--- config.mk ---
export PLATFORM = asap7
export DESIGN_NAME = button_pulse_conditioner_flat
export DESIGN_NICKNAME = d
export VERILOG_FILES = /design/src/rtl/button_pulse_conditioner_pkg.sv /design/src/rtl/button_pulse_conditioner_if.sv /design/src/rtl/button_pulse_conditioner_channel.sv /design/src/rtl/button_pulse_conditioner.sv /design/src/flat_wrapper.sv
export SDC_FILE = /design/constraint.sdc
export NUM_CORES = 1
export LEC_CHECK = 0
export ABC_AREA = 1
export BUFFER_PORTS_ARGS = -buffer_cell BUFx2_ASAP7_75t_R
export CAP_MARGIN = 25
export CORE_MARGIN = 2.5
export CORE_UTILIZATION = 57
export CORNER = TC
export DETAILED_ROUTE_END_ITERATION = 6
export PLACE_DENSITY = 0.79
export SLEW_MARGIN = 5
export SYNTH_ARGS = -nofsm -noshare
export SYNTH_HDL_FRONTEND = slang
export SYNTH_SLANG_ARGS = --single-unit
export TNS_END_PERCENT = 1
--- constraint.sdc ---
# times in ps, capacitances in fF
create_clock -name clk -period 280 [get_ports clk]
set_clock_uncertainty 20 [all_clocks]
set_input_delay 28 -clock clk [delete_from_list [all_inputs] [get_ports clk]]
set_output_delay 28 -clock clk [all_outputs]
set_load 2 [all_outputs]
--- src/rtl/button_pulse_conditioner_pkg.sv ---
// Shared types and constants for the two-channel button front end.
// Contents: debounce state encoding and the default qualification window.
package button_pulse_conditioner_pkg;

    // Bit 1 of the encoding is the accepted (debounced) level.
    typedef enum logic [1:0] {
        IDLE_LOW   = 2'b00,
        CHECK_HIGH = 2'b01,
        IDLE_HIGH  = 2'b11,
        CHECK_LOW  = 2'b10
    } deb_state_t;

    // 5 ms at 100 MHz.
    localparam int unsigned DEBOUNCE_CYCLES_DEFAULT = 32'd500000;

endpackage

--- src/rtl/button_pulse_conditioner_if.sv ---
// Button front-end bus: raw button levels in, conditioned pulses/levels out.
// Signals:
//   p1_raw, p2_raw     raw asynchronous button levels (driven by master)
//   p1_pulse, p2_pulse one-cycle press pulses, never both high
//   p1_level, p2_level debounced levels
//   collide            both presses accepted on the same cycle
interface button_pulse_conditioner_if;

    logic p1_raw;
    logic p2_raw;
    logic p1_pulse;
    logic p2_pulse;
    logic p1_level;
    logic p2_level;
    logic collide;

    modport master (
        output p1_raw, p2_raw,
        input  p1_pulse, p2_pulse, p1_level, p2_level, collide
    );

    modport slave (
        input  p1_raw, p2_raw,
        output p1_pulse, p2_pulse, p1_level, p2_level, collide
    );

endinterface

--- src/rtl/button_pulse_conditioner_channel.sv ---
// One button channel: 2-flop synchroniser, debounce FSM with qualification
// counter, and a one-cycle press pulse flop.
// Ports:
//   clk    system clock, rising edge
//   reset  asynchronous active-low reset
//   raw    raw button level (asynchronous, bouncy)
//   pulse  one cycle high after a press is accepted
//   level  debounced level (registered state)
module btn_debounce_channel
    import button_pulse_conditioner_pkg::*;
#(
    parameter int unsigned DEBOUNCE_CYCLES = DEBOUNCE_CYCLES_DEFAULT
) (
    input  logic clk,
    input  logic reset,
    input  logic raw,
    output logic pulse,
    output logic level
);

    localparam int unsigned CNT_W = $clog2(DEBOUNCE_CYCLES + 1);
    localparam logic [CNT_W-1:0] CNT_DONE = CNT_W'(DEBOUNCE_CYCLES);
    localparam logic [CNT_W-1:0] CNT_ONE  = CNT_W'(1);

    logic             s1;
    logic             s2;
    deb_state_t       state;
    deb_state_t       state_d;
    logic [CNT_W-1:0] cnt;
    logic [CNT_W-1:0] cnt_d;
    logic             pulse_d;

    // Synchroniser; only s2 is seen by the FSM.
    always_ff @(posedge clk or negedge reset) begin
        if (!reset) begin
            s1 <= 1'b0;
            s2 <= 1'b0;
        end else begin
            s1 <= raw;
            s2 <= s1;
        end
    end

    // State, counter and pulse registers.
    always_ff @(posedge clk or negedge reset) begin
        if (!reset) begin
            state <= IDLE_LOW;
            cnt   <= '0;
            pulse <= 1'b0;
        end else begin
            state <= state_d;
            cnt   <= cnt_d;
            pulse <= pulse_d;
        end
    end

    // Next state; any opposite sample inside a check window falls back to the stable state.
    always_comb begin
        state_d = state;
        cnt_d   = cnt;
        pulse_d = 1'b0;
        case (state)
            IDLE_LOW: begin
                if (s2) begin
                    state_d = CHECK_HIGH;
                    cnt_d   = CNT_ONE;
                end else begin
                    cnt_d   = '0;
                end
            end
            CHECK_HIGH: begin
                if (!s2) begin
                    state_d = IDLE_LOW;
                    cnt_d   = '0;
                end else if (cnt == CNT_DONE) begin
                    state_d = IDLE_HIGH;
                    pulse_d = 1'b1;
                end else begin
                    cnt_d   = cnt + CNT_ONE;
                end
            end
            IDLE_HIGH: begin
                if (!s2) begin
                    state_d = CHECK_LOW;
                    cnt_d   = CNT_ONE;
                end
            end
            CHECK_LOW: begin
                if (s2) begin
                    state_d = IDLE_HIGH;
                    cnt_d   = '0;
                end else if (cnt == CNT_DONE) begin
                    state_d = IDLE_LOW;
                end else begin
                    cnt_d   = cnt + CNT_ONE;
                end
            end
            default: begin
                state_d = IDLE_LOW;
                cnt_d   = '0;
            end
        endcase
    end

    // Level is high in IDLE_HIGH and CHECK_LOW, i.e. state bit 1.
    assign level = state[1];

endmodule

--- src/rtl/button_pulse_conditioner.sv ---
// Two-channel push-button conditioner feeding the sequence FSM's P1/P2 inputs.
// Ports:
//   clk    system clock, rising edge
//   reset  asynchronous active-low reset
//   bus    slave side of the button bus (raw levels in; pulses, levels,
//          collision flag out)
module button_pulse_conditioner
    import button_pulse_conditioner_pkg::*;
#(
    parameter int unsigned DEBOUNCE_CYCLES = DEBOUNCE_CYCLES_DEFAULT
) (
    input  logic                          clk,
    input  logic                          reset,
    button_pulse_conditioner_if.slave     bus
);

    logic pulse1;
    logic pulse2;
    logic level1;
    logic level2;

    btn_debounce_channel #(.DEBOUNCE_CYCLES(DEBOUNCE_CYCLES)) u_ch1 (
        .clk   (clk),
        .reset (reset),
        .raw   (bus.p1_raw),
        .pulse (pulse1),
        .level (level1)
    );

    btn_debounce_channel #(.DEBOUNCE_CYCLES(DEBOUNCE_CYCLES)) u_ch2 (
        .clk   (clk),
        .reset (reset),
        .raw   (bus.p2_raw),
        .pulse (pulse2),
        .level (level2)
    );

    // Simultaneous presses are reported as a collision so the FSM never sees P1=P2=1.
    assign bus.p1_pulse = pulse1 & ~pulse2;
    assign bus.p2_pulse = pulse2 & ~pulse1;
    assign bus.collide  = pulse1 & pulse2;
    assign bus.p1_level = level1;
    assign bus.p2_level = level2;

endmodule

--- src/flat_wrapper.sv ---
// flat-port wrapper written by rule: the top's interface ports become plain ports
module button_pulse_conditioner_flat import button_pulse_conditioner_pkg::*;
#(
    parameter int unsigned DEBOUNCE_CYCLES = DEBOUNCE_CYCLES_DEFAULT
)
  (clk, reset, bus_p1_raw, bus_p2_raw, bus_p1_pulse, bus_p2_pulse, bus_p1_level, bus_p2_level, bus_collide);
  button_pulse_conditioner_if bus_i ();
  input  logic clk;
  input  logic reset;
  input wire logic [$bits(bus_i.p1_raw)-1:0] bus_p1_raw;
  input wire logic [$bits(bus_i.p2_raw)-1:0] bus_p2_raw;
  output wire logic [$bits(bus_i.p1_pulse)-1:0] bus_p1_pulse;
  output wire logic [$bits(bus_i.p2_pulse)-1:0] bus_p2_pulse;
  output wire logic [$bits(bus_i.p1_level)-1:0] bus_p1_level;
  output wire logic [$bits(bus_i.p2_level)-1:0] bus_p2_level;
  output wire logic [$bits(bus_i.collide)-1:0] bus_collide;
  assign bus_i.p1_raw = bus_p1_raw;
  assign bus_i.p2_raw = bus_p2_raw;
  assign bus_p1_pulse = bus_i.p1_pulse;
  assign bus_p2_pulse = bus_i.p2_pulse;
  assign bus_p1_level = bus_i.p1_level;
  assign bus_p2_level = bus_i.p2_level;
  assign bus_collide = bus_i.collide;
  button_pulse_conditioner #(.DEBOUNCE_CYCLES(DEBOUNCE_CYCLES)) u_core (.clk(clk), .reset(reset), .bus(bus_i));
endmodule
==> impl_metrics.tcl, run 1 <==
set metrics [dict create \
    status "finished, final reports clean" \
    drt-total-wl_um 878 \
    placed_cells 505 \
    required_ps 298 \
    h-tree-depth 2 \
    r2r_cells 7 \
    drt-initial-drc-count 57 \
    rsz0062_at_grt "yes" \
    gp_congestion 0.5683 \
    cts-buffers-inserted 5 \
    critPathSlowestCell "DFFASRHQNx1" \
    io_pins 9 \
    fin_area_um2 56.02 \
    yosysWarnings 1 \
    die_h_um 14.20 \
    ys_seq_area_share_pct 37.74 \
    cts_tree "built" \
    synth_ff_type "DFFASRHQNx1" \
    cts.reportedPaths.clkPinSlew_ps 50 \
    critPathTopFamily "simple AND/OR/NAND/NOR gates" \
    fin_cells 525 \
    start_kind "flip-flop" \
    power_density_mw_per_mm2 4540 \
    synth_top_cell_by_area "DFFASRHQNx1" \
    fp-row-count 33 \
    vias 3404 \
    post-route-drc-count 0 \
    crit_buf_inv 2 \
    fp.dieW_um 14.20 \
    min_path_cells 5 \
    path_cells "BUFx3 > AND3x1 > NOR2x2 > INVx4 > AND2x2 > NAND2x1 > OAI21x1" \
    synthDistinctLibCells 33 \
    peakVddDrop_uv 2100 \
    p_leak_nw 40.40 \
    path_class "reg2reg" \
    clk_path_buf_depth 2 \
    cts.sinks 48 \
    fmax_mhz 3679 \
    crit_arrival_ps 290 \
    antenna_cells 0 \
    async_flop_share_pct 100.0 \
    grt_max_degree 49 \
    num-nets-final 462 \
    maxCapViolations 0 \
    final_util_pct 68.89 \
    worstPathMaxFanout 8 \
    crit_path_end_kind "flip-flop" \
    syn_inst 366 \
    drt_pass1_iterations 3 \
    grt_pass1_vias 3065 \
    fin_crit_ps 271.8 \
    clock_latency_ps 60 \
    syn_area_per_cell_um2 0.1317 \
    synth_top_area_share_pct 37.74 \
    worst_pin_slew_ps 215.6 \
    drtAntennaViolNets 0 \
    max_stage_delay_ps 78 \
    slew-limit-headroom_pct 32.61 \
    report.final.slew_viol_count 0 \
    ctsRootBufferMaster "BUFx2" \
    initial_core_util_pct 59.30 \
    portBuffers 8 \
    total_power_mw 0.2543 \
    grt_pass1_wl_mm 1.490 \
    synth_most_common_cell "NOR2x1" \
    drive_above_1_share_pct 23.31 \
    wire_per_inst_um 1.672 \
    hold_class "in2reg" \
    vias_per_cell 6.484 \
    tns_ps 0 \
    die_area_um2 201.6 \
    place_area_um2 54.43 \
    fin_crit_sh_pct 97.07 \
    crit_cells 7 \
    hpwl_um 682.8 \
    grt-ovfl-total 0 \
    yosys-top-cells-area "DFFASRHQNx1, NOR2x1, NAND2x1, OAI21x1, INVx1" \
    grt.total_usage_pct 5.579 \
    core_um2 81.31 \
    synth.cell_area_um2 48.22 \
    finalSetupViolations 0 \
    synthTopCellsByCount "NOR2x1, NAND2x1, DFFASRHQNx1" \
    finalHoldViolCount 0 \
    ys_ff_latch 48 \
    areaGrowthSynthToFinish_pct 16.18 \
]
-- cells by family (layout without fill, tap and decap cells) --
| logic type | after synthesis | after routing | synth area share [%] |
|---|---|---|---|
| compound gates | 72 | 72 | 16.81 |
| xor+xnor | 3 | 3 | 0.9979 |
| buf+inv | 60 | 106 | 6.622 |
| flops | 48 | 48 | 37.74 |
| other cells | 1 | 48 | 0.09072 |
| simple gates | 182 | 182 | 37.74 |
-- path summary, 6_finish.rpt --
| check | from | end | slack (ps) |
|---|---|---|---|
| max | u_core.u_ch2.s2 | u_core.u_ch2.cnt[8] | 8 |
| min | bus_p2_raw | u_core.u_ch2.s1 | 8 |
| max reg2reg | u_core.u_ch2.s2 | u_core.u_ch2.cnt[8] | 8 |
| min reg2reg | u_core.u_ch1.s1 | u_core.u_ch1.s2 | 25 |
| max in group asynchronous | reset | u_core.u_ch2.cnt[1] | 147 |
| min in group asynchronous | reset | u_core.u_ch2.cnt[15] | 43 |
-- where the power goes --
group,internal (mW),leakage (nW),total (mW),switching (mW)
clock,0.0245,0.674,0.0975,0.0730
sequential,0.119,7.05,0.122,0.00297
combinational,0.0119,32.7,0.0348,0.0229
-- per-stage QoR --
| step | worst slack, ps | hold slack [ps] |
|---|---|---|
| floorplan | 12.81 | -13.16 |
| global placement | 18.46 | 13.73 |
| detailed placement | 12.93 | 13.58 |
| CTS | 9.833 | 5.961 |
| global route | 0.08152 | 6.816 |
| finish | 8.199 | 8.106 |
-- cell type report --
| class | instances | area (um^2) |
|---|---|---|
| multi-input cells | 257 | 26.84 |
| fillers | 422 | 25.30 |
| flip-flops and latches | 48 | 18.20 |
| repair buffers | 46 | 3.864 |
| inverters | 52 | 2.449 |
| tie cells | 48 | 2.100 |
| well taps | 66 | 1.925 |
| clock buffers | 5 | 0.3645 |
| clock inverters | 3 | 0.2770 |
-- flip-flops by register name, summed over array words and instances, names as in the netlist --
register / count
u_core.u_ch1.cnt: 19
u_core.u_ch2.cnt: 19
u_core.u_ch1.state: 2
u_core.u_ch2.state: 2
u_core.u_ch1.pulse: 1
u_core.u_ch1.s1: 1
u_core.u_ch1.s2: 1
u_core.u_ch2.pulse: 1
u_core.u_ch2.s1: 1
u_core.u_ch2.s2: 1
-- worst min-delay path, stage by stage --
cell	delay, ps
BUFx2	15
BUFx2	18
BUFx2	18
BUFx2	17
BUFx2	17
-- placed cells by master (no fill, tap or decap) --
cell type	n
OR4x1	1
AND4x1	6
AO22x1	1
AO32x1	4
INVx2	2
TIEHIx1	48
XOR2x2	1
AOI21x1	12
INVx1	47
NAND3x1	11
NAND2x2	6
AND2x4	1
OA21x2	3
AND4x2	1
NAND2x1	49
INVx5	1
OAI22x1	6
OR3x1	3
AND2x2	21
NOR2x2	12
DFFASRHQNx1	48
INVx3	1
OR2x2	1
AO21x1	15
BUFx2	24
NOR3x1	4
INVx4	3
AND3x1	11
NOR2x1	55
INVx6	1
OAI21x1	31
BUFx6f	2
XNOR2x2	2
BUFx3	25
-- timing repair --
action	in CTS	in global routing
hold buffers	11	0
endpoints found under the hold margin	50	0
setup buffers	0	1
gates resized for setup	0	1
endpoints found under the setup margin	0	2
-- per-layer routing --
layer	vias to the layer above	global-route usage, %	wire length (um)
M1	1304	-	-
M2	1913	14.36	363
M3	178	10.61	424
M4	9	1.074	80
M5	0	0.9723	9
M6	0	0	0
M7	-	0	0
(Power assumes the default switching activity.)
==> run 2: changes to the inputs <==
--- a/config.mk
+++ b/config.mk
@@ -6,7 +6,7 @@
 export NUM_CORES = 1
 export LEC_CHECK = 0
 export ABC_AREA = 1
-export BUFFER_PORTS_ARGS = -buffer_cell BUFx2_ASAP7_75t_R
+export BUFFER_PORTS_ARGS = -buffer_cell BUFx4_ASAP7_75t_R
 export CAP_MARGIN = 25
 export CORE_MARGIN = 2.5
 export CORE_UTILIZATION = 57
==> run 2 against run 1 <==
Effect of this change:
- via count is 2.6% lower
- cell count down 0.76%
- cell area is essentially flat
- sequential share of layout area about the same
==> impl_metrics.tcl, run 2 (synthesis gave the netlist of run 1 again) <==
set metrics [dict create \
    fin_crit_sh_pct 96.23 \
    m2Wirelength_um 347 \
    wire_per_inst_um 1.641 \
    worst_pin_slew_ps 216.7 \
    hpwl_um 669.1 \
    status "finished, final reports clean" \
    hold_buffers 8 \
    fin_area_um2 55.97 \
    dp_slack_ps 15.00 \
    grtUsagem4_pct 1.173 \
    maxCapViolations 0 \
    fillers 452 \
    report.final.slew_viol_count 0 \
    grt_busiest_layer "M2" \
    fmax_mhz 3711 \
    grt.total_usage_pct 5.415 \
    initial_core_util_pct 59.30 \
    num-nets-final 459 \
    hold_class "in2reg" \
    p_leak_nw 40.73 \
    cts_setup_buffers 0 \
    m3_usage_pct 10.26 \
    vias_per_cell 6.361 \
    cts.reportedPaths.clkPinSlew_ps 42 \
    path_class "reg2reg" \
    h-tree-depth 2 \
    cts_resized 0 \
    fin_crit_ps 269.4 \
    io_pins 9 \
    cts_tree "built" \
    clock_latency_ps 57 \
    gp_congestion 0.5946 \
    final_cell_mix "NOR2x1, NAND2x1, DFFASRHQNx1, TIEHIx1, INVx1" \
    portBuffers 8 \
    finalSetupViolations 0 \
    critPathSlowestCell "DFFASRHQNx1" \
    start_kind "flip-flop" \
    ff_latch_area_um2 18.20 \
    route.m4.wl_um 84 \
    ctsRootBufferMaster "BUFx2" \
    drtAntennaViolNets 0 \
    antenna_cells 0 \
    total_power_mw 0.2608 \
    layout_commonest_cell "NOR2x1" \
    max_stage_delay_ps 81 \
    die_h_um 14.20 \
    vias 3314 \
    tns_ps 0 \
    grt_max_degree 49 \
    grt_pass1_vias 2977 \
    whs_ps 3.532 \
    crit_path_end_kind "flip-flop" \
    post-route-drc-count 0 \
    m2_usage_pct 13.81 \
    peakVddDrop_uv 1601 \
    required_ps 298 \
    rsz0062_at_grt "no" \
    reg_top3 "u_core.u_ch1.cnt (19), u_core.u_ch2.cnt (19)" \
    crit_arrival_ps 287 \
    core_um2 81.31 \
    dr_wl_m3_um 410 \
    min_path_cells 4 \
    fp.dieW_um 14.20 \
    final_util_pct 68.84 \
    layout_setup_ws_ps 10.55 \
    r2r_cells 7 \
    worstPathMaxFanout 6 \
    drt-initial-drc-count 106 \
    power_density_mw_per_mm2 4659 \
    grt_pass1_wl_mm 1.437 \
    fp-row-count 33 \
    critPathTopFamily "simple AND/OR/NAND/NOR gates" \
    finalHoldViolCount 0 \
    placed_cells 505 \
    fin_cells 521 \
    crit_buf_inv 1 \
    drive_above_1_share_pct 22.42 \
    drt_pass1_iterations 4 \
    drt-total-wl_um 855 \
    cts-buffers-inserted 5 \
    areaGrowthSynthToFinish_pct 16.09 \
    die_area_um2 201.6 \
    place_area_um2 54.60 \
    cts.sinks 48 \
    grt-ovfl-total 0 \
    multi_input_area_um2 26.78 \
    clk_path_buf_depth 2 \
    path_cells "NOR2x2 > NAND2x2 > NOR2x2 > NAND2x2 > BUFx3 > NOR3x1 > OAI21x1" \
    crit_cells 7 \
    slew-limit-headroom_pct 32.29 \
]
==> run 2: layout make-up <==
| class | instances | area share, % |
|---|---|---|
| inverter | 52 | 4.376 |
| tie | 48 | 3.751 |
| clock buffer | 7 | 1.276 |
| timing repair buffer | 43 | 6.799 |
| sequential | 48 | 32.51 |
| tap | 66 | 3.438 |
| multi-input combinational | 257 | 47.85 |
==> run 2: where the power goes <==
group	switching, mW	internal, mW	leakage, nW
combinational	0.0228	0.0116	32.9
sequential	0.00271	0.119	7.05
clock	0.0622	0.0422	0.819
total	0.0877	0.173	40.7
==> run 2: routing by layer <==
metal	part of all wire [%]	up-vias
M7	0	-
M6	0	0
M5	1.4	0
M4	9.8	12
M3	48	181
M2	41	1824
M1	-	1297
==> run 2: final timing paths <==
path / start / end / slack, ps
max: u_core.u_ch2.cnt[1] / u_core.u_ch2.cnt[18] / 11
min: bus_p1_raw / u_core.u_ch1.s1 / 4
max reg2reg: u_core.u_ch2.cnt[1] / u_core.u_ch2.cnt[18] / 11
min reg2reg: u_core.u_ch2.s1 / u_core.u_ch2.s2 / 27
max in group asynchronous: reset / u_core.u_ch2.cnt[13] / 170
min in group asynchronous: reset / u_core.u_ch2.cnt[12] / 23
==> run 2: worst min-delay path: stages <==
cell and delay, ps:
BUFx2 15, BUFx2 17, BUFx4 24, BUFx2 18
